--- src/rtl/wb_pkg.sv ---
// rtl/wb_pkg.sv - shared types and sizes for the register-file writeback unit
package wb_pkg;

  localparam int REGISTER_SIZE  = 16;
  localparam int VECTOR_SIZE    = 4;
  localparam int SELECTION_BITS = 3;
  localparam int FIFO_DEPTH     = 2;
  localparam int SCALAR_BIT     = SELECTION_BITS - 2;
  localparam int LANE_W         = $clog2(VECTOR_SIZE);

  typedef struct packed {
    logic [SELECTION_BITS-1:0]                  dest;
    logic [VECTOR_SIZE-1:0][REGISTER_SIZE-1:0]  data;
    logic                                       is_scalar;
  } wb_entry_t;

  typedef enum logic [1:0] {
    IDLE,
    COLLECT,
    COMMIT
  } wb_state_t;

  function automatic logic is_scalar_dest(input logic [SELECTION_BITS-1:0] dest);
    return dest[SCALAR_BIT];
  endfunction

endpackage

--- src/rtl/wb_fifo.sv ---
// rtl/wb_fifo.sv - small synchronous FIFO of pending register-file writes
module wb_fifo
  import wb_pkg::*;
#(
  parameter int DEPTH = FIFO_DEPTH
) (
  input  logic      clk,
  input  logic      rst_n,
  input  logic      push_i,
  input  wb_entry_t push_data_i,
  input  logic      pop_i,
  output wb_entry_t pop_data_o,
  output logic      full_o,
  output logic      empty_o
);

  localparam int PTR_W = $clog2(DEPTH);
  localparam int CNT_W = PTR_W + 1;
  localparam logic [CNT_W-1:0] FULL_CNT = CNT_W'(DEPTH);

  wb_entry_t        mem_q [DEPTH];
  logic [PTR_W-1:0] wr_ptr_q;
  logic [PTR_W-1:0] rd_ptr_q;
  logic [CNT_W-1:0] count_q;
  logic             do_push;
  logic             do_pop;

  assign full_o     = (count_q == FULL_CNT);
  assign empty_o    = (count_q == '0);
  assign do_push    = push_i && !full_o;
  assign do_pop     = pop_i && !empty_o;
  assign pop_data_o = mem_q[rd_ptr_q];

  always_ff @(posedge clk or negedge rst_n) begin
    if (!rst_n) begin
      wr_ptr_q <= '0;
      rd_ptr_q <= '0;
      count_q  <= '0;
    end else begin
      if (do_push) wr_ptr_q <= wr_ptr_q + 1'b1;
      if (do_pop)  rd_ptr_q <= rd_ptr_q + 1'b1;
      case ({do_push, do_pop})
        2'b10:   count_q <= count_q + 1'b1;
        2'b01:   count_q <= count_q - 1'b1;
        default: count_q <= count_q;
      endcase
    end
  end

  // Storage needs no reset: the pointers and count define which entries are live.
  always_ff @(posedge clk) begin
    if (do_push) mem_q[wr_ptr_q] <= push_data_i;
  end

endmodule

--- src/rtl/regfile_writeback_unit.sv ---
// rtl/regfile_writeback_unit.sv - load assembler, ALU arbitration and registered register-file write port
module regfile_writeback_unit
  import wb_pkg::*;
(
  input  logic                                   clk,
  input  logic                                   reset,
  input  logic                                   aluValid,
  output logic                                   aluReady,
  input  logic [SELECTION_BITS-1:0]              aluDest,
  input  logic [VECTOR_SIZE*REGISTER_SIZE-1:0]   aluData,
  input  logic                                   memValid,
  output logic                                   memReady,
  input  logic [SELECTION_BITS-1:0]              memDest,
  input  logic [REGISTER_SIZE-1:0]               memElem,
  input  logic                                   memLast,
  output logic                                   regWrEnSc,
  output logic                                   regWrEnVec,
  output logic [SELECTION_BITS-1:0]              regToWrite,
  output logic [VECTOR_SIZE*REGISTER_SIZE-1:0]   dataIn,
  output logic                                   busy
);

  localparam int CNT_W = LANE_W + 1;

  wb_state_t                                 state_q, state_d;
  logic [CNT_W-1:0]                          cnt_q, cnt_d;
  logic [SELECTION_BITS-1:0]                 dest_q, dest_d;
  logic [VECTOR_SIZE-1:0][REGISTER_SIZE-1:0] lanes_q, lanes_d;
  logic                                      asm_push;

  logic                                      wr_sc_q, wr_vec_q;
  logic [SELECTION_BITS-1:0]                 wr_addr_q;
  logic [VECTOR_SIZE-1:0][REGISTER_SIZE-1:0] wr_data_q;

  wb_entry_t fifo_in, fifo_out, asm_entry, alu_entry;
  logic      fifo_push, fifo_full, fifo_empty;

  always_ff @(posedge clk or negedge reset) begin
    if (!reset) begin
      state_q <= IDLE;
      cnt_q   <= '0;
      dest_q  <= '0;
      lanes_q <= '0;
    end else begin
      state_q <= state_d;
      cnt_q   <= cnt_d;
      dest_q  <= dest_d;
      lanes_q <= lanes_d;
    end
  end

  // Lanes beyond an early memLast stay zero because the buffer is cleared on every commit.
  always_comb begin
    state_d  = state_q;
    cnt_d    = cnt_q;
    dest_d   = dest_q;
    lanes_d  = lanes_q;
    asm_push = 1'b0;
    case (state_q)
      IDLE: begin
        if (memValid) begin
          dest_d     = memDest;
          lanes_d    = '0;
          lanes_d[0] = memElem;
          cnt_d      = CNT_W'(1);
          state_d    = (is_scalar_dest(memDest) || memLast) ? COMMIT : COLLECT;
        end
      end
      COLLECT: begin
        if (memValid) begin
          lanes_d[cnt_q[LANE_W-1:0]] = memElem;
          cnt_d = cnt_q + 1'b1;
          if (memLast || cnt_q == CNT_W'(VECTOR_SIZE - 1)) state_d = COMMIT;
        end
      end
      COMMIT: begin
        if (!fifo_full) begin
          asm_push = 1'b1;
          lanes_d  = '0;
          cnt_d    = '0;
          state_d  = IDLE;
        end
      end
      default: state_d = IDLE;
    endcase
  end

  assign memReady  = (state_q != COMMIT);
  assign aluReady  = !fifo_full && (state_q != COMMIT);

  assign asm_entry = '{dest: dest_q, data: lanes_q, is_scalar: is_scalar_dest(dest_q)};
  assign alu_entry = '{dest: aluDest, data: aluData, is_scalar: is_scalar_dest(aluDest)};
  assign fifo_push = asm_push || (aluValid && aluReady);
  assign fifo_in   = asm_push ? asm_entry : alu_entry;

  wb_fifo #(.DEPTH(FIFO_DEPTH)) u_fifo (
    .clk         (clk),
    .rst_n       (reset),
    .push_i      (fifo_push),
    .push_data_i (fifo_in),
    .pop_i       (!fifo_empty),
    .pop_data_o  (fifo_out),
    .full_o      (fifo_full),
    .empty_o     (fifo_empty)
  );

  // The head is drained every cycle it exists; idle cycles force the port to all zeros.
  always_ff @(posedge clk or negedge reset) begin
    if (!reset) begin
      wr_sc_q   <= 1'b0;
      wr_vec_q  <= 1'b0;
      wr_addr_q <= '0;
      wr_data_q <= '0;
    end else if (!fifo_empty) begin
      wr_sc_q   <= fifo_out.is_scalar;
      wr_vec_q  <= !fifo_out.is_scalar;
      wr_addr_q <= fifo_out.dest;
      wr_data_q <= fifo_out.data;
    end else begin
      wr_sc_q   <= 1'b0;
      wr_vec_q  <= 1'b0;
      wr_addr_q <= '0;
      wr_data_q <= '0;
    end
  end

  assign regWrEnSc  = wr_sc_q;
  assign regWrEnVec = wr_vec_q;
  assign regToWrite = wr_addr_q;
  assign dataIn     = wr_data_q;
  assign busy       = (state_q != IDLE) || !fifo_empty || wr_sc_q || wr_vec_q;

endmodule

--- config.mk ---
export PLATFORM = asap7
export DESIGN_NAME = regfile_writeback_unit
export DESIGN_NICKNAME = d
export VERILOG_FILES = /design/src/rtl/wb_pkg.sv /design/src/rtl/wb_fifo.sv /design/src/rtl/regfile_writeback_unit.sv
export SDC_FILE = /design/constraint.sdc
export NUM_CORES = 1
export LEC_CHECK = 0
export BUFFER_PORTS_ARGS = -buffer_cell BUFx2_ASAP7_75t_R
export CAP_MARGIN = 20
export CORE_ASPECT_RATIO = 0.5
export CORE_MARGIN = 1
export CORE_UTILIZATION = 45
export CORNER = BC
export CTS_CLUSTER_DIAMETER = 15
export DETAILED_ROUTE_END_ITERATION = 16
export GPL_TIMING_DRIVEN = 0
export PLACE_DENSITY = 0.66
export SETUP_SLACK_MARGIN = 30.0
export SLEW_MARGIN = 10
export SYNTH_ARGS = -nofsm -noshare
export SYNTH_HDL_FRONTEND = slang
export SYNTH_HIERARCHICAL = 1
export SYNTH_MINIMUM_KEEP_SIZE = 0
export SYNTH_SLANG_ARGS = --single-unit
--- constraint.sdc ---
# times in ps, capacitances in fF
create_clock -name clk -period 290 [get_ports clk]
set_input_delay 14.5 -clock clk [delete_from_list [all_inputs] [get_ports clk]]
set_output_delay 14.5 -clock clk [all_outputs]
set_load 2 [all_outputs]
--- asap7_excerpts/config.mk ---
# Some lines of asap7/config.mk
# A value set with ?= is a default, which the design's own settings replace.
export DONT_USE_CELLS          = *x1p*_ASAP7* *xp*_ASAP7*
export DONT_USE_CELLS          += SDF* ICG*
export PLACE_DENSITY ?= 0.60
export MIN_ROUTING_LAYER       ?= M2
export MIN_CLK_ROUTING_LAYER   ?= M4
export MAX_ROUTING_LAYER       ?= M7
--- asap7_excerpts/tech.lef ---
# Some lines of asap7/lef/asap7_tech_1x_201209.lef
LAYER M1
  TYPE ROUTING ;
  DIRECTION VERTICAL ;
  PITCH 0.036 ;
  WIDTH 0.018 ;
END M1
LAYER M2
  TYPE ROUTING ;
  DIRECTION HORIZONTAL ;
  WIDTH 0.018 ;
  PITCH 0.045 0.036 ;
END M2
LAYER M3
  TYPE ROUTING ;
  DIRECTION VERTICAL ;
  PITCH 0.036 ;
  WIDTH 0.018 ;
END M3
LAYER M4
  TYPE ROUTING ;
  DIRECTION HORIZONTAL ;
  PITCH 0.048 ;
  WIDTH 0.024 ;
END M4
LAYER M5
  TYPE ROUTING ;
  DIRECTION VERTICAL ;
  PITCH 0.048 ;
  WIDTH 0.024 ;
END M5
LAYER M6
  TYPE ROUTING ;
  DIRECTION HORIZONTAL ;
  PITCH 0.064 ;
  WIDTH 0.032 ;
END M6
LAYER M7
  TYPE ROUTING ;
  DIRECTION VERTICAL ;
  PITCH 0.064 ;
  WIDTH 0.032 ;
  TYPE ROUTING ;
  DIRECTION VERTICAL ;
END M7
# Some lines of asap7/lef/asap7sc7p5t_28_R_1x_220121a.lef
SITE asap7sc7p5t
  CLASS CORE ;
  SIZE 0.054 BY 0.270 ;
END asap7sc7p5t
--- asap7_excerpts/setRC.tcl ---
# Some lines of asap7/setRC.tcl
# kohm/um and fF/um, for estimates until the routed wires are extracted.
set_layer_rc -layer M2 -resistance 4.62311E-02 -capacitance 1.84542E-01
set_layer_rc -layer M3 -resistance 3.63251E-02 -capacitance 1.53955E-01
set_layer_rc -layer M4 -resistance 2.03083E-02 -capacitance 1.89434E-01
set_layer_rc -layer M5 -resistance 1.93005E-02 -capacitance 1.71593E-01
set_layer_rc -layer M6 -resistance 1.18619E-02 -capacitance 1.76146E-01
set_layer_rc -layer M7 -resistance 1.25311E-02 -capacitance 1.47030E-01
set_wire_rc -signal -resistance 3.23151E-02 -capacitance 1.73323E-01
set_wire_rc -clock -resistance 5.13971E-02 -capacitance 1.44549E-01
--- asap7_excerpts/cells.lib ---
/* Parts of the Liberty data used for synthesis and timing (excerpt, values as in the source).
   Cells: for some kinds of gate, the type with the most total area after synthesis of run 1. Some
   cells of the worst setup path after synthesis of run 1 are included. Delay tables are given for
   some arcs of that path, cut to the rows and columns near its slews and loads. Where several
   tables fit an arc's edges, the slowest sets its delay; tables that set no delay on this path are
   left out. Units and nominal conditions, the same in each file, are given once. Everything else is
   left out. */
/* asap7/lib/NLDM/asap7sc7p5t_AO_RVT_FF_nldm_211120.lib.gz */
library (asap7sc7p5t_AO_RVT_FF_nldm_211120) {
  delay_model : table_lookup;
  capacitive_load_unit (1,ff);
  leakage_power_unit : "1pW";
  time_unit : "1ps";
  voltage_unit : "1V";
  input_threshold_pct_fall : 50;
  input_threshold_pct_rise : 50;
  nom_temperature : 0;
  nom_voltage : 0.77;
  output_threshold_pct_fall : 50;
  output_threshold_pct_rise : 50;
  slew_lower_threshold_pct_fall : 10;
  slew_lower_threshold_pct_rise : 10;
  slew_upper_threshold_pct_fall : 90;
  slew_upper_threshold_pct_rise : 90;
  operating_conditions (PVT_0P77V_0C) {
    process : 1;
    temperature : 0;
    voltage : 0.77;
  }
  lu_table_template (delay_template_7x7_x1) {
    variable_1 : input_net_transition;
    variable_2 : total_output_net_capacitance;
  }
  cell (AO211x2_ASAP7_75t_R) {
    area : 0.23328;
    pin (Y) {
      direction : output;
      function : "(A1 * A2) + (B) + (C)";
      max_capacitance : 92.16;
      timing () {
        related_pin : "B";
        timing_sense : positive_unate;
        timing_type : combinational;
        when : "(A1 * !A2 * !C)";
        cell_fall (delay_template_7x7_x1) {
          index_1 ("5, 10, 20");
          index_2 ("1.44, 2.88, 5.76");
          values ( \
            "16.9285, 19.4275, 23.552", \
            "18.0711, 20.5558, 24.6892", \
            "20.2656, 22.7499, 26.8783" \
          );
        }
      }
    }
    pin (A1) {
      direction : input;
      capacitance : 0.99904;
      rise_capacitance : 0.983469;
      fall_capacitance : 0.99904;
    }
    pin (A2) {
      direction : input;
      capacitance : 0.946684;
      rise_capacitance : 0.937693;
      fall_capacitance : 0.946684;
    }
    pin (B) {
      direction : input;
      capacitance : 0.903784;
      rise_capacitance : 0.888468;
      fall_capacitance : 0.903784;
    }
    pin (C) {
      direction : input;
      capacitance : 0.944065;
      rise_capacitance : 0.944065;
      fall_capacitance : 0.942056;
    }
  }
  cell (AO21x1_ASAP7_75t_R) {
    area : 0.08748;
    leakage_power () {
      value : 82.0151;
    }
    pin (Y) {
      direction : output;
      function : "(A1 * A2) + (B)";
      max_capacitance : 46.08;
    }
    pin (A1) {
      direction : input;
      capacitance : 0.620008;
      rise_capacitance : 0.620008;
      fall_capacitance : 0.611597;
    }
    pin (A2) {
      direction : input;
      capacitance : 0.634173;
      rise_capacitance : 0.634173;
      fall_capacitance : 0.634001;
    }
    pin (B) {
      direction : input;
      capacitance : 0.634463;
      rise_capacitance : 0.626818;
      fall_capacitance : 0.634463;
    }
  }
}
/* asap7/lib/NLDM/asap7sc7p5t_INVBUF_RVT_FF_nldm_220122.lib.gz */
library (asap7sc7p5t_INVBUF_RVT_FF_nldm_211120) {
  lu_table_template (delay_template_7x7_x1) {
    variable_1 : input_net_transition;
    variable_2 : total_output_net_capacitance;
  }
  cell (BUFx2_ASAP7_75t_R) {
    area : 0.0729;
    pin (Y) {
      direction : output;
      function : "A";
      max_capacitance : 92.16;
      timing () {
        related_pin : "A";
        timing_sense : positive_unate;
        timing_type : combinational;
        cell_rise (delay_template_7x7_x1) {
          index_1 ("20, 40, 80");
          index_2 ("5.76, 11.52");
          values ( \
            "23.4934, 31.2509", \
            "27.2907, 35.1222", \
            "32.3042, 40.0777" \
          );
        }
      }
    }
    pin (A) {
      direction : input;
      capacitance : 0.577042;
      rise_capacitance : 0.577042;
      fall_capacitance : 0.576706;
    }
  }
  cell (INVx2_ASAP7_75t_R) {
    area : 0.05832;
    pin (Y) {
      direction : output;
      function : "!A";
      max_capacitance : 92.16;
      timing () {
        related_pin : "A";
        timing_sense : negative_unate;
        timing_type : combinational;
        cell_fall (delay_template_7x7_x1) {
          index_1 ("10, 20");
          index_2 ("2.88, 5.76");
          values ( \
            "7.70026, 11.1566", \
            "9.84565, 14.151" \
          );
        }
      }
    }
    pin (A) {
      direction : input;
      capacitance : 1.32045;
      rise_capacitance : 1.31949;
      fall_capacitance : 1.32045;
    }
  }
}
/* asap7/lib/NLDM/asap7sc7p5t_OA_RVT_FF_nldm_211120.lib.gz */
library (asap7sc7p5t_OA_RVT_FF_nldm_211120) {
  lu_table_template (delay_template_7x7_x1) {
    variable_1 : input_net_transition;
    variable_2 : total_output_net_capacitance;
  }
  cell (OA21x2_ASAP7_75t_R) {
    area : 0.10206;
    leakage_power () {
      value : 118.393;
    }
    pin (Y) {
      direction : output;
      function : "(A1 * B) + (A2 * B)";
      max_capacitance : 92.16;
      timing () {
        related_pin : "B";
        timing_sense : positive_unate;
        timing_type : combinational;
        when : "(A1 * !A2)";
        cell_rise (delay_template_7x7_x1) {
          index_1 ("10, 20");
          index_2 ("1.44, 2.88");
          values ( \
            "17.1387, 19.688", \
            "18.9316, 21.4773" \
          );
        }
      }
    }
    pin (A1) {
      direction : input;
      capacitance : 0.618357;
      rise_capacitance : 0.61012;
      fall_capacitance : 0.618357;
    }
    pin (A2) {
      direction : input;
      capacitance : 0.64849;
      rise_capacitance : 0.64849;
      fall_capacitance : 0.648421;
    }
    pin (B) {
      direction : input;
      capacitance : 0.636321;
      rise_capacitance : 0.636321;
      fall_capacitance : 0.629252;
    }
  }
}
/* asap7/lib/NLDM/asap7sc7p5t_SIMPLE_RVT_FF_nldm_211120.lib.gz */
library (asap7sc7p5t_SIMPLE_RVT_FF_nldm_250407) {
  lu_table_template (delay_template_7x7) {
    variable_1 : input_net_transition;
    variable_2 : total_output_net_capacitance;
  }
  cell (AND2x2_ASAP7_75t_R) {
    area : 0.08748;
    cell_leakage_power : 91.3895;
    leakage_power () {
      value : 91.3895;
    }
    pin (Y) {
      direction : output;
      function : "(A * B)";
      max_capacitance : 92.16;
      timing () {
        related_pin : "B";
        timing_sense : positive_unate;
        timing_type : combinational;
        cell_rise (delay_template_7x7) {
          index_1 ("10, 20, 40");
          index_2 ("2.88, 5.76");
          values ( \
            "18.5079, 22.8394", \
            "21.1732, 25.5252", \
            "24.7497, 29.1523" \
          );
        }
      }
    }
    pin (A) {
      direction : input;
      capacitance : 0.565527;
      rise_capacitance : 0.565527;
      fall_capacitance : 0.554236;
    }
    pin (B) {
      direction : input;
      capacitance : 0.577011;
      rise_capacitance : 0.576139;
      fall_capacitance : 0.577011;
    }
  }
  cell (NAND2x1_ASAP7_75t_R) {
    area : 0.08748;
    cell_leakage_power : 73.0228;
    leakage_power () {
      value : 73.0228;
    }
    pin (Y) {
      direction : output;
      function : "(!A) + (!B)";
      max_capacitance : 46.08;
      timing () {
        related_pin : "B";
        timing_sense : negative_unate;
        timing_type : combinational;
        cell_rise (delay_template_7x7) {
          index_1 ("20, 40");
          index_2 ("0.72, 1.44");
          values ( \
            "10.0462, 12.84", \
            "13.3297, 16.99" \
          );
        }
      }
    }
    pin (A) {
      direction : input;
      capacitance : 1.07898;
      rise_capacitance : 1.07898;
      fall_capacitance : 1.04531;
    }
    pin (B) {
      direction : input;
      capacitance : 1.08055;
      rise_capacitance : 1.07894;
      fall_capacitance : 1.08055;
    }
  }
}
/* asap7/lib/NLDM/asap7sc7p5t_SEQ_RVT_FF_nldm_220123.lib */
library (asap7sc7p5t_SEQ_RVT_FF_nldm_220123) {
  lu_table_template (delay_template_7x7) {
    variable_1 : input_net_transition;
    variable_2 : total_output_net_capacitance;
  }
  cell (DFFASRHQNx1_ASAP7_75t_R) {
    area : 0.37908;
    leakage_power () {
      value : 190.671;
    }
    pin (QN) {
      direction : output;
      function : "IQN";
      max_capacitance : 46.08;
      timing () {
        related_pin : "CLK";
        timing_sense : non_unate;
        timing_type : rising_edge;
        cell_rise (delay_template_7x7) {
          index_1 ("5, 10, 20");
          index_2 ("2.88, 5.76");
          values ( \
            "46.3054, 55.9834", \
            "47.8334, 57.5094", \
            "50.5411, 60.2201" \
          );
        }
      }
    }
    pin (CLK) {
      direction : input;
      capacitance : 0.503152;
      rise_capacitance : 0.503152;
      fall_capacitance : 0.502958;
    }
    pin (D) {
      direction : input;
      capacitance : 0.623429;
      rise_capacitance : 0.623429;
      fall_capacitance : 0.620511;
    }
    pin (RESETN) {
      direction : input;
      capacitance : 0.802909;
      rise_capacitance : 0.802909;
      fall_capacitance : 0.800303;
    }
    pin (SETN) {
      direction : input;
      capacitance : 1.16446;
      rise_capacitance : 1.16211;
      fall_capacitance : 1.16446;
    }
    ff (IQN,IQNN) {
      clear : "!SETN";
      clocked_on : "CLK";
      next_state : "!D";
      preset : "!RESETN";
    }
  }
}
== Word-level counts from Yosys, hierarchy flattened ==
Memories as Yosys holds them, arrays and structs flattened.
Index checks and enable logic that the tools add are counted.

* Reductions and logical operators: 21
* Multiplexer cells: 27
* Magnitude comparators: 2
* Add/sub/neg operators: 5
* Equal/unequal tests: 11

{| class="wikitable"
|+ Operators by type and width
! kind !! number
|-
| 64-bit two-way mux || 4
|-
| 64-bit case mux with 3 select lines || 1
|-
| 68-bit two-way mux || 1
|-
| 64-bit bitwise mux || 1
|-
| 16-bit demux with 2-bit select || 1
|-
| 16-bit two-way mux || 1
|-
| 3-bit two-way mux || 4
|-
| 2-bit two-way mux || 5
|-
| 2-bit != test, second input constant || 5
|-
| 3-bit case mux with 3 select lines || 1
|-
| 4-bit AND reduction || 2
|-
| 2-bit == test, second input constant || 3
|-
| 1-bit logical OR || 6
|-
| 1-bit two-way mux || 6
|-
| 2-bit case mux with 3 select lines || 1
|-
| 2-bit by 1-bit == test with 1-bit output, second input constant || 2
|-
| 1-bit logical AND || 4
|-
| 2-bit logical NOT || 2
|-
| 2-bit case mux with 2 select lines || 1
|-
| 2-bit nonzero test || 2
|-
| 3-bit by 1-bit adder with 3-bit output, second input constant || 1
|-
| 3-bit by 2-bit == test with 1-bit output, second input constant || 1
|-
| 1-bit logical NOT || 3
|-
| 2-bit by 3-bit less-than comparator with 1-bit output, second input constant || 1
|-
| other kinds (6) || 7
|}

* Memories kept: 1
* Register bits after elaboration: 145
* Memory bits (writable): 136
* Input port bits: 91

{| class="wikitable"
|+ Memory list
! name !! words !! width !! rd ports !! clocked after Yosys merged registers in !! write ports !! RTL line !! text
|-
| u_fifo.mem_q || 2 || 68 || 1 || 0 || 1 || wb_fifo.sv:21 || <nowiki>wb_entry_t mem_q [DEPTH];</nowiki>
|}

== Logic depth before layout (Yosys ltp) ==
Gate-level depths: netlist of run 1.

* Word-level depth: 8
* Mapped depth: 10
* Gate-level depth less buffers: 8

== Modules after synthesis ==
The synthesis of run 1 kept the hierarchy.

{| class="wikitable"
|+ Modules (own cells, without submodules)
! module !! cells each !! instances !! area an instance (µm²)
|-
| regfile_writeback_unit || 643 || 1 || 93.370
|-
| wb_fifo || 683 || 1 || 89.492
|}

== Worst setup path before layout of run 1 ==
OpenSTA, ideal clock, no wires.

* Kind: register to register
* Start: register state_q[0]
* End: memory u_fifo/mem_q[1][47] (netlist bit)
* Arrival: 213.7 ps
* Setup time: 15.0 ps
* Setup slack: 61.2 ps
* Stages on the path, launching flop included: 10
* Period minus slack after synthesis: 228.8 ps
* Path buffers: 3
* Cell sequence: DFFASRHQNx1 BUFx2 AND2x2 OA21x2 INVx2 AO211x2 BUFx6f BUFx2 NAND2x1 OA21x2

* Longest elaborated chain between the ends: 7
* Elaborated cells between the ends (all ways): 10
* Classes of those cells: eq/ne (2); mux (4); reduce/logical (4)

{| class="wikitable"
|+ RTL lines
! item !! RTL line !! text
|-
| from (decl) || regfile_writeback_unit.sv:25 || <nowiki>wb_state_t state_q, state_d;</nowiki>
|-
| from (signal assigned) || regfile_writeback_unit.sv:45 || <nowiki>state_q <= state_d;</nowiki>
|-
| 2-bit != test || regfile_writeback_unit.sv:89 || <nowiki>assign aluReady = !fifo_full && (state_q != COMMIT);</nowiki>
|-
| 1-bit logical AND || regfile_writeback_unit.sv:89 ||
|-
| 1-bit logical AND || regfile_writeback_unit.sv:93 || <nowiki>assign fifo_push = asm_push || (aluValid && aluReady);</nowiki>
|-
| 1-bit logical OR (*) || regfile_writeback_unit.sv:93 ||
|-
| via fifo_push || regfile_writeback_unit.sv:36 || <nowiki>logic fifo_push, fifo_full, fifo_empty;</nowiki>
|-
| 1-bit logical AND (*) || wb_fifo.sv:30 || <nowiki>assign do_push = push_i && !full_o;</nowiki>
|-
| 1-bit two-way mux (*) || wb_fifo.sv:52 || <nowiki>if (do_push) mem_q[wr_ptr_q] <= push_data_i;</nowiki>
|-
| 1-bit two-way mux (implied by the code) (*) || wb_fifo.sv:52 ||
|-
| to (decl) || wb_fifo.sv:21 ||
|}

Mark *: on every way through the listed nets, which the timed path passes. The rest lies on a longest branch.

== Final worst setup path of run 1 ==
* Start: register u_fifo.count_q[0]
* End: memory u_fifo/mem_q[1][12] (netlist bit)

* Longest elaborated chain between the ends: 8
* Elaborated cells between the ends (all ways): 11
* Classes of those cells: eq/ne (1); mux (5); reduce/logical (5)

{| class="wikitable"
|+ RTL lines
! item !! RTL line !! text
|-
| from (decl) || wb_fifo.sv:24 || <nowiki>logic [CNT_W-1:0] count_q;</nowiki>
|-
| from (signal assigned) || wb_fifo.sv:43 || <nowiki>2'b10: count_q <= count_q + 1'b1;</nowiki>
|-
| from (signal assigned) || wb_fifo.sv:44 || <nowiki>2'b01: count_q <= count_q - 1'b1;</nowiki>
|-
| from (signal assigned) || wb_fifo.sv:45 || <nowiki>default: count_q <= count_q;</nowiki>
|-
| 2-bit == test (*) || wb_fifo.sv:28 || <nowiki>assign full_o = (count_q == FULL_CNT);</nowiki>
|-
| via fifo_full || regfile_writeback_unit.sv:36 ||
|-
| 1-bit logical NOT || regfile_writeback_unit.sv:89 ||
|-
| 1-bit logical AND || regfile_writeback_unit.sv:89 ||
|-
| 1-bit logical AND || regfile_writeback_unit.sv:93 ||
|-
| 1-bit logical OR (*) || regfile_writeback_unit.sv:93 ||
|-
| via fifo_push || regfile_writeback_unit.sv:36 ||
|-
| 1-bit logical AND (*) || wb_fifo.sv:30 ||
|-
| 1-bit two-way mux (*) || wb_fifo.sv:52 ||
|-
| 1-bit two-way mux (implied by the code) (*) || wb_fifo.sv:52 ||
|}

Marks and branches as above.

== Cells and area after synthesis of run 1, for the excerpt's cell types ==
{| class="wikitable"
|+ Cells by type
! cell !! number !! area (µm²)
|-
| DFFASRHQNx1 || 145 || 54.967
|-
| OA21x2 || 140 || 14.288
|-
| NAND2x1 || 147 || 12.860
|-
| AND2x2 || 133 || 11.635
|-
| AO21x1 || 107 || 9.360
|-
| BUFx2 || 57 || 4.155
|-
| AO211x2 || 1 || 0.233
|-
| INVx2 || 4 || 0.233
|-
| types not in the excerpt (24) || 592 || 75.131
|-
| total || 1326 || 182.862
|}

== Cell delays on the worst setup path before layout of run 1 ==
OpenSTA, ideal clock, no wires.

* Kind: register to register
* Launch clock arrival: 0.0 ps

{| class="wikitable"
|+ Arc by arc
! cell !! pins !! edge in and out !! input slew (ps) !! load (fF) !! arc delay (ps) !! output arrival (ps)
|-
| DFFASRHQNx1 || CLK to QN || rise to rise || 0.0 || 3.64 || 47.3 || 47.3
|-
| BUFx2 || A to Y || rise to rise || 31.7 || 6.78 || 27.1 || 74.4
|-
| AND2x2 || B to Y || rise to rise || 23.4 || 2.92 || 21.8 || 96.3
|-
| OA21x2 || A2 to Y || rise to rise || 13.1 || 3.61 || 21.1 || 117.3
|-
| INVx2 || A to Y || rise to fall || 15.0 || 3.19 || 9.2 || 126.5
|-
| AO211x2 || B to Y || fall to fall || 11.3 || 1.33 || 18.2 || 144.7
|-
| BUFx6f || A to Y || fall to fall || 7.9 || 6.87 || 14.8 || 159.5
|-
| BUFx2 || A to Y || fall to fall || 9.2 || 10.81 || 26.9 || 186.4
|-
| NAND2x1 || B to Y || fall to rise || 29.4 || 0.64 || 11.2 || 197.6
|-
| OA21x2 || B to Y || rise to rise || 12.3 || 0.62 || 16.1 || 213.7
|}

* Arrival: 213.7 ps
* Data required time: 275.0 ps
* Setup slack: 61.2 ps

==> results of run 1 <==
metrics by stage:
step / hold WS, ps / total power, mW / setup slack [ps] / utilization [%]
floorplan: -2.404 / 5.732 / 61.23 / -
global placement: 29.78 / 6.311 / 38.44 / 51.23
detailed placement: 27.33 / 6.352 / 34.43 / 51.39
CTS: 0.09632 / 7.420 / 36.70 / 56.82
global route: 1.077 / 7.667 / 29.63 / 56.98
finish: 2.653 / 7.431 / 35.14 / 56.98
placed cells by master (no fill, tap or decap), drive strengths merged:
cell / instances
TIEHI: 145
AO32: 63
DFFHQN: 136
OAI21: 7
AO22: 1
AOI22: 2
NOR2: 77
DFFASRHQN: 145
AND5: 1
AND2: 134
BUF: 496
OR3: 8
OA21: 140
AO211: 1
NAND2: 147
AND4: 2
CKINVDC: 1
XOR2: 2
AOI21: 2
AO21: 147
AND3: 5
OR2: 2
INV: 216
OA211: 2
tightest hold or removal path: cells and delay by family:
| family | cells | cell delay, ps |
|---|---|---|
| AO/OA/AOI/OAI | 1 | 12 |
| buffers and inverters | 3 | 34 |
| AND/OR/NAND/NOR | 2 | 17 |
layer usage:
layer  vias up  global-route usage [%]  routed length (µm)
M3         851                   21.96                2110
M4         211                   2.065                 440
M6           2                       0                   0
M5           2                   2.781                 204
M1        5150                       -                   -
M2        7252                   24.18                1565
M7           -                       0                   1
sequential cells by signal, indices dropped and copies added (netlist names), 2 cells and up:
name and cells:
u_fifo/mem_q 136, regToWrite 3, u_fifo/count_q 2, dataIn 64, state_q 2, dest_q 3, cnt_q 3, asm_entry 64
cells by family after synthesis:
family,synth area share [%]
compound gates,20.24
xor+xnor,0.1754
buf+inv,9.727
flops,51.75
other cells,0.04784
simple gates,18.06
path summary, 6_finish.rpt:
check	startpoint	end	cells after the start
max	u_fifo/count_q[0]$_DFFE_PN0P_	u_fifo/mem_q[1][12]$_DFFE_PP_	9
min	memLast	state_q[0]$_DFFE_PN0P_	6
max reg2reg	u_fifo/count_q[0]$_DFFE_PN0P_	u_fifo/mem_q[1][12]$_DFFE_PP_	9
min reg2reg	u_fifo/mem_q[1][57]$_DFFE_PP_	u_fifo/mem_q[1][57]$_DFFE_PP_	2
max in group asynchronous	reset	dataIn[23]$_DFF_PN0_	5
min in group asynchronous	reset	dataIn[60]$_DFF_PN0_	5
what timing repair did:
action / in CTS / in global routing
resized for setup: 0 / 4
hold buffers: 218 / 1
setup buffers: 0 / 6
setup endpoints to repair: 0 / 56
endpoints found under the hold margin: 251 / 1
power groups by stage:
stage / clock (mW) / sequential, mW / combinational (mW)
final: 1.02 / 2.78 / 3.64
after global routing: 1.06 / 2.81 / 3.80
after CTS: 1.02 / 2.78 / 3.62
after detailed placement: 0 / 2.82 / 3.53
after global placement: 0 / 2.82 / 3.49
after floorplan: 0 / 2.79 / 2.94
final cells by class:
cell class                      instances  area (µm²)
Fill cell                            2048       171.9
Sequential cell                       281       94.62
Multi-Input combinational cell        743       70.36
Timing Repair Buffer                  388       28.90
Inverter                              213       9.433
Buffer                                 87       8.427
Tie cell                              145       6.342
Clock buffer                           21       5.176
Tap cell                              131       3.820
Clock inverter                          4      0.5978
==> results.yml, run 1 <==
outcome:
  status: "finished clean"
clock_tree:
  clock_path_buffers: 3
  clockRootBuffer: "BUFx8"
  h-tree-depth: 1
  clkTransAtPathRegs_ps: 16
  clk_latency_ps: 65
  cts.sinks: 281
  tritoncts: "built"
  numCtsBuffers: 15
route:
  drt-total-wl_mm: 4.322
  drt-vias-per-instance: 6.691
  drt_iter0_markers: 344
  firstDrtPassIters: 6
  avgRoutedWirePerCell_um: 2.147
  drc: 0
  drtAntennaViolNets: 0
  vias: 13470
sta:
  rsz0062_at_grt: "false"
  timing.slew.headroom_pct: 41.86
  hold_viol: 0
  setup-tns-final_ps: 0
  fmax_mhz: 3924
  setup_viol: 0
  skew_ps: 7.165
  period_share_pct: 87.88
  maxSlewViolCount: 0
  worst_pin_slew_ps: 186.1
  fin_crit_ps: 254.9
final_layout:
  area_growth_pct: 24.51
  drive_gt1_share_pct: 43.94
  diodes: 0
  stdcell_area_um2: 227.7
  nNetsFinal: 1965
  fin_cells: 2013
worst_setup_path:
  crit_buf_inv: 4
  crit_chain: "AND2x2 -> INVx1 -> OA21x2 -> INVx2 -> AO211x2 -> BUFx6f -> BUFx3 -> NAND2x1 -> OA21x2"
  critical_path_arrival_ps: 309
  cp_max_fo: 10
  startpoint_type: "flop"
  endpoint_kind: "flop"
  reg2reg_slack_ps: 35
  worst-setup-path-type: "reg2reg"
  crit_family: "buffers and inverters"
  worstPathRequired_ps: 344
  cp_common_cell: "OA21x2"
  cpPeakStageDelay_ps: 60
  cp_slowest_cell: "DFFASRHQNx1"
power:
  p_leak_nw: 121.7
  power.internal_mw: 4.816
  pwr-share-comb_pct: 48.9
  clock_power_share_pct: 13.7
  max-vdd-ir-drop_v: 0.008806
  powerDensity_nw_per_um2: 32640
  p_sw_share_pct: 35.19
  seq_power_share_pct: 37.4
  net-switching-power_mw: 2.615
die:
  die_w_um: 30.51
  design.die.area_um2: 495.9
  dieHeight_um: 16.25
  io_pins: 163
  core.rowCount: 52
  core_um2: 399.6
  initial_core_util_pct: 45.77
synth:
  synth_area_per_cell_um2: 0.1379
  ys.flop_type: "DFFASRHQNx1"
  yosysMostFrequentCell: "INVx1"
  synthArstFlopShare_pct: 51.60
  ys_top_cells_by_area: "DFFASRHQNx1, DFFHQNx1, OA21x2, NAND2x1, AND2x2"
  netlist_area_um2: 182.9
  yosysSeqAreaShare_pct: 51.75
  yosysWarningCount: 33
  netlist-cell-type-count: 32
  synth_commonest_cells: "INVx1, NAND2x1, DFFASRHQNx1, OA21x2, DFFHQNx1"
  syn_inst: 1326
  synth_top_area_cell: "DFFASRHQNx1"
  synth-seq-cells: 281
  synth_top_area_share_pct: 30.06
global_route:
  grt_max_degree: 54
  gr-usage-all-layers_pct: 10.46
  grt_pass1_vias: 13070
  grt.overflow.total: 0
  grt_pass1_wl_mm: 6.629
place:
  place_area_um2: 205.3
  hpwl_mm: 3.077
  port_buffers: 161
  place.gp.congestion: 0.6041
  dp_cells: 1763
run:
  max-cap-violations: 0
min_path:
  hold_path.class: "in2reg"
Power figures use the tool's default switching activity.
==> run 2, diff against run 1 <==
CORE_UTILIZATION = 50   (was 45)
PLACE_DENSITY = 0.72   (was 0.66)
==> results.yml, run 2 (same netlist as run 1, synthesis figures left out) <==
sta:
  rsz0062_at_grt: "false"
  skew_ps: 7.211
  fin_ws_ps: 35.22
  fmax_mhz: 3925
  setup-tns-final_ps: 0
  worst_pin_slew_ps: 126.2
  hold_viol: 0
  maxSlewViolCount: 0
  fin_crit_ps: 254.8
  hold_ws_ps: 2.598
  period_share_pct: 87.86
  timing.slew.headroom_pct: 60.56
  setup_viol: 0
worst_setup_path:
  r2r_start: "state_q[0]$_DFFE_PN0P_"
  cp_common_cell: "BUFx6f"
  endpoint_kind: "flop"
  worst-setup-path-type: "reg2reg"
  cp_max_fo: 10
  critical_path_arrival_ps: 309
  crit_chain: "BUFx3 -> AND2x2 -> OA21x2 -> INVx2 -> AO211x2 -> BUFx6f -> BUFx6f -> BUFx6f -> OA21x2"
  worstPathRequired_ps: 344
  cp_slowest_cell: "DFFASRHQNx1"
  cpPeakStageDelay_ps: 50
  startpoint_type: "flop"
  startpoint: "state_q[0]$_DFFE_PN0P_"
die:
  core.rowCount: 49
  io_pins: 163
  initial_core_util_pct: 51.19
  dieHeight_um: 15.52
  core_um2: 357.2
  design.die.area_um2: 450.9
  die_w_um: 29.05
min_path:
  hold_path.class: "in2reg"
  hp-start: "memElem[14]"
final_layout:
  stdcell_area_um2: 226.9
  area_growth_pct: 24.07
  fill_cells: 1887
  diodes: 0
  largest_reg_flops: 136
  drive_gt1_share_pct: 43.88
  register_area_um2: 94.62
  final_common_cell: "BUFx2"
  nNetsFinal: 1961
  multi_input_area_um2: 70.42
  final_cell_mix: "BUFx2, INVx1, NAND2x1"
  top_register: "u_fifo/mem_q"
route:
  vias: 13760
  avgRoutedWirePerCell_um: 2.166
  drc: 0
  firstDrtPassIters: 4
  drtAntennaViolNets: 0
  drt-total-wl_mm: 4.334
  drt_iter0_markers: 320
  drt-vias-per-instance: 6.877
place:
  place.gp.congestion: 0.6210
  port_buffers: 161
  place_area_um2: 205.1
  hpwl_mm: 3.049
  dp_slack_ps: 32.18
clock_tree:
  clock_path_buffers: 3
  clk_latency_ps: 65
  tritoncts: "built"
  clockRootBuffer: "BUFx8"
  numCtsBuffers: 14
  cts.sinks: 281
  clkTransAtPathRegs_ps: 17
  h-tree-depth: 1
global_route:
  grt_max_degree: 72
  grt.overflow.total: 0
  grt_pass1_vias: 13020
  gr-usage-all-layers_pct: 11.41
  grt_pass1_wl_mm: 6.594
power:
  p_leak_nw: 121.3
  powerDensity_nw_per_um2: 32750
  max-vdd-ir-drop_v: 0.009818
outcome:
  status: "finished clean"
run:
  max-cap-violations: 0
-- run 2: worst max-delay path, delay by kind of cell (launching register included) --
kind	cells	cell delay (ps)
buffers and inverters	5	93
DFF	1	50
AOI/OAI and AO/OA	3	63
and+or+nand+nor	1	23
-- run 2: what timing repair did --
| item | in CTS | in global routing |
|---|---|---|
| setup buffers | 0 | 3 |
| hold buffers | 219 | 0 |
| resized for setup | 0 | 3 |
| endpoints found under the setup margin | 0 | 100 |
| endpoints found under the hold margin | 353 | 0 |
-- run 2: per-stage QoR --
| stage | instances | util, % | power, mW |
|---|---|---|---|
| floorplan | 1469 | - | 5.732 |
| global placement | 1753 | 57.23 | 6.297 |
| detailed placement | 1755 | 57.42 | 6.354 |
| CTS | 1998 | 63.42 | 7.410 |
| global route | 2001 | 63.51 | 7.641 |
| finish | 2001 | 63.51 | 7.431 |
-- run 2: power by group --
part / total (mW) / switching [mW] / internal [mW]
clock: 1.00 / 0.499 / 0.502
sequential: 2.78 / 0.374 / 2.41
combinational: 3.65 / 1.75 / 1.90
total: 7.43 / 2.62 / 4.81
-- run 2: path summary, 6_finish.rpt --
check	endpoint	slack (ps)	depth (start not counted)
max	u_fifo/mem_q[1][28]$_DFFE_PP_	35	9
min	asm_entry[31]$_DFFE_PN0P_	3	5
max reg2reg	u_fifo/mem_q[1][28]$_DFFE_PP_	35	9
min reg2reg	asm_entry[63]$_DFFE_PN0P_	44	1
max in group asynchronous	dataIn[25]$_DFF_PN0_	200	6
min in group asynchronous	dataIn[59]$_DFF_PN0_	6	5
-- run 2: layer usage --
| layer | part of all wire [%] | routed length (µm) | global-route usage [%] | vias up |
|---|---|---|---|---|
| M1 | - | - | - | 5142 |
| M2 | 33 | 1440 | 26.62 | 7379 |
| M3 | 49 | 2142 | 23.63 | 1044 |
| M4 | 13 | 550 | 2.427 | 195 |
| M5 | 4.7 | 202 | 3.053 | 0 |
| M6 | 0 | 0 | 0 | 0 |
| M7 | 0 | 0 | 0 | - |
-- run 2: area by class of cell --
cell class / instances / area share [%]
Inverter: 213 / 4.164
Sequential cell: 281 / 41.71
Tap cell: 123 / 1.581
Timing Repair Buffer: 385 / 12.62
Clock buffer: 22 / 2.320
Clock inverter: 2 / 0.08354
Tie cell: 145 / 2.795
Buffer: 87 / 3.689
Multi-Input combinational cell: 743 / 31.04
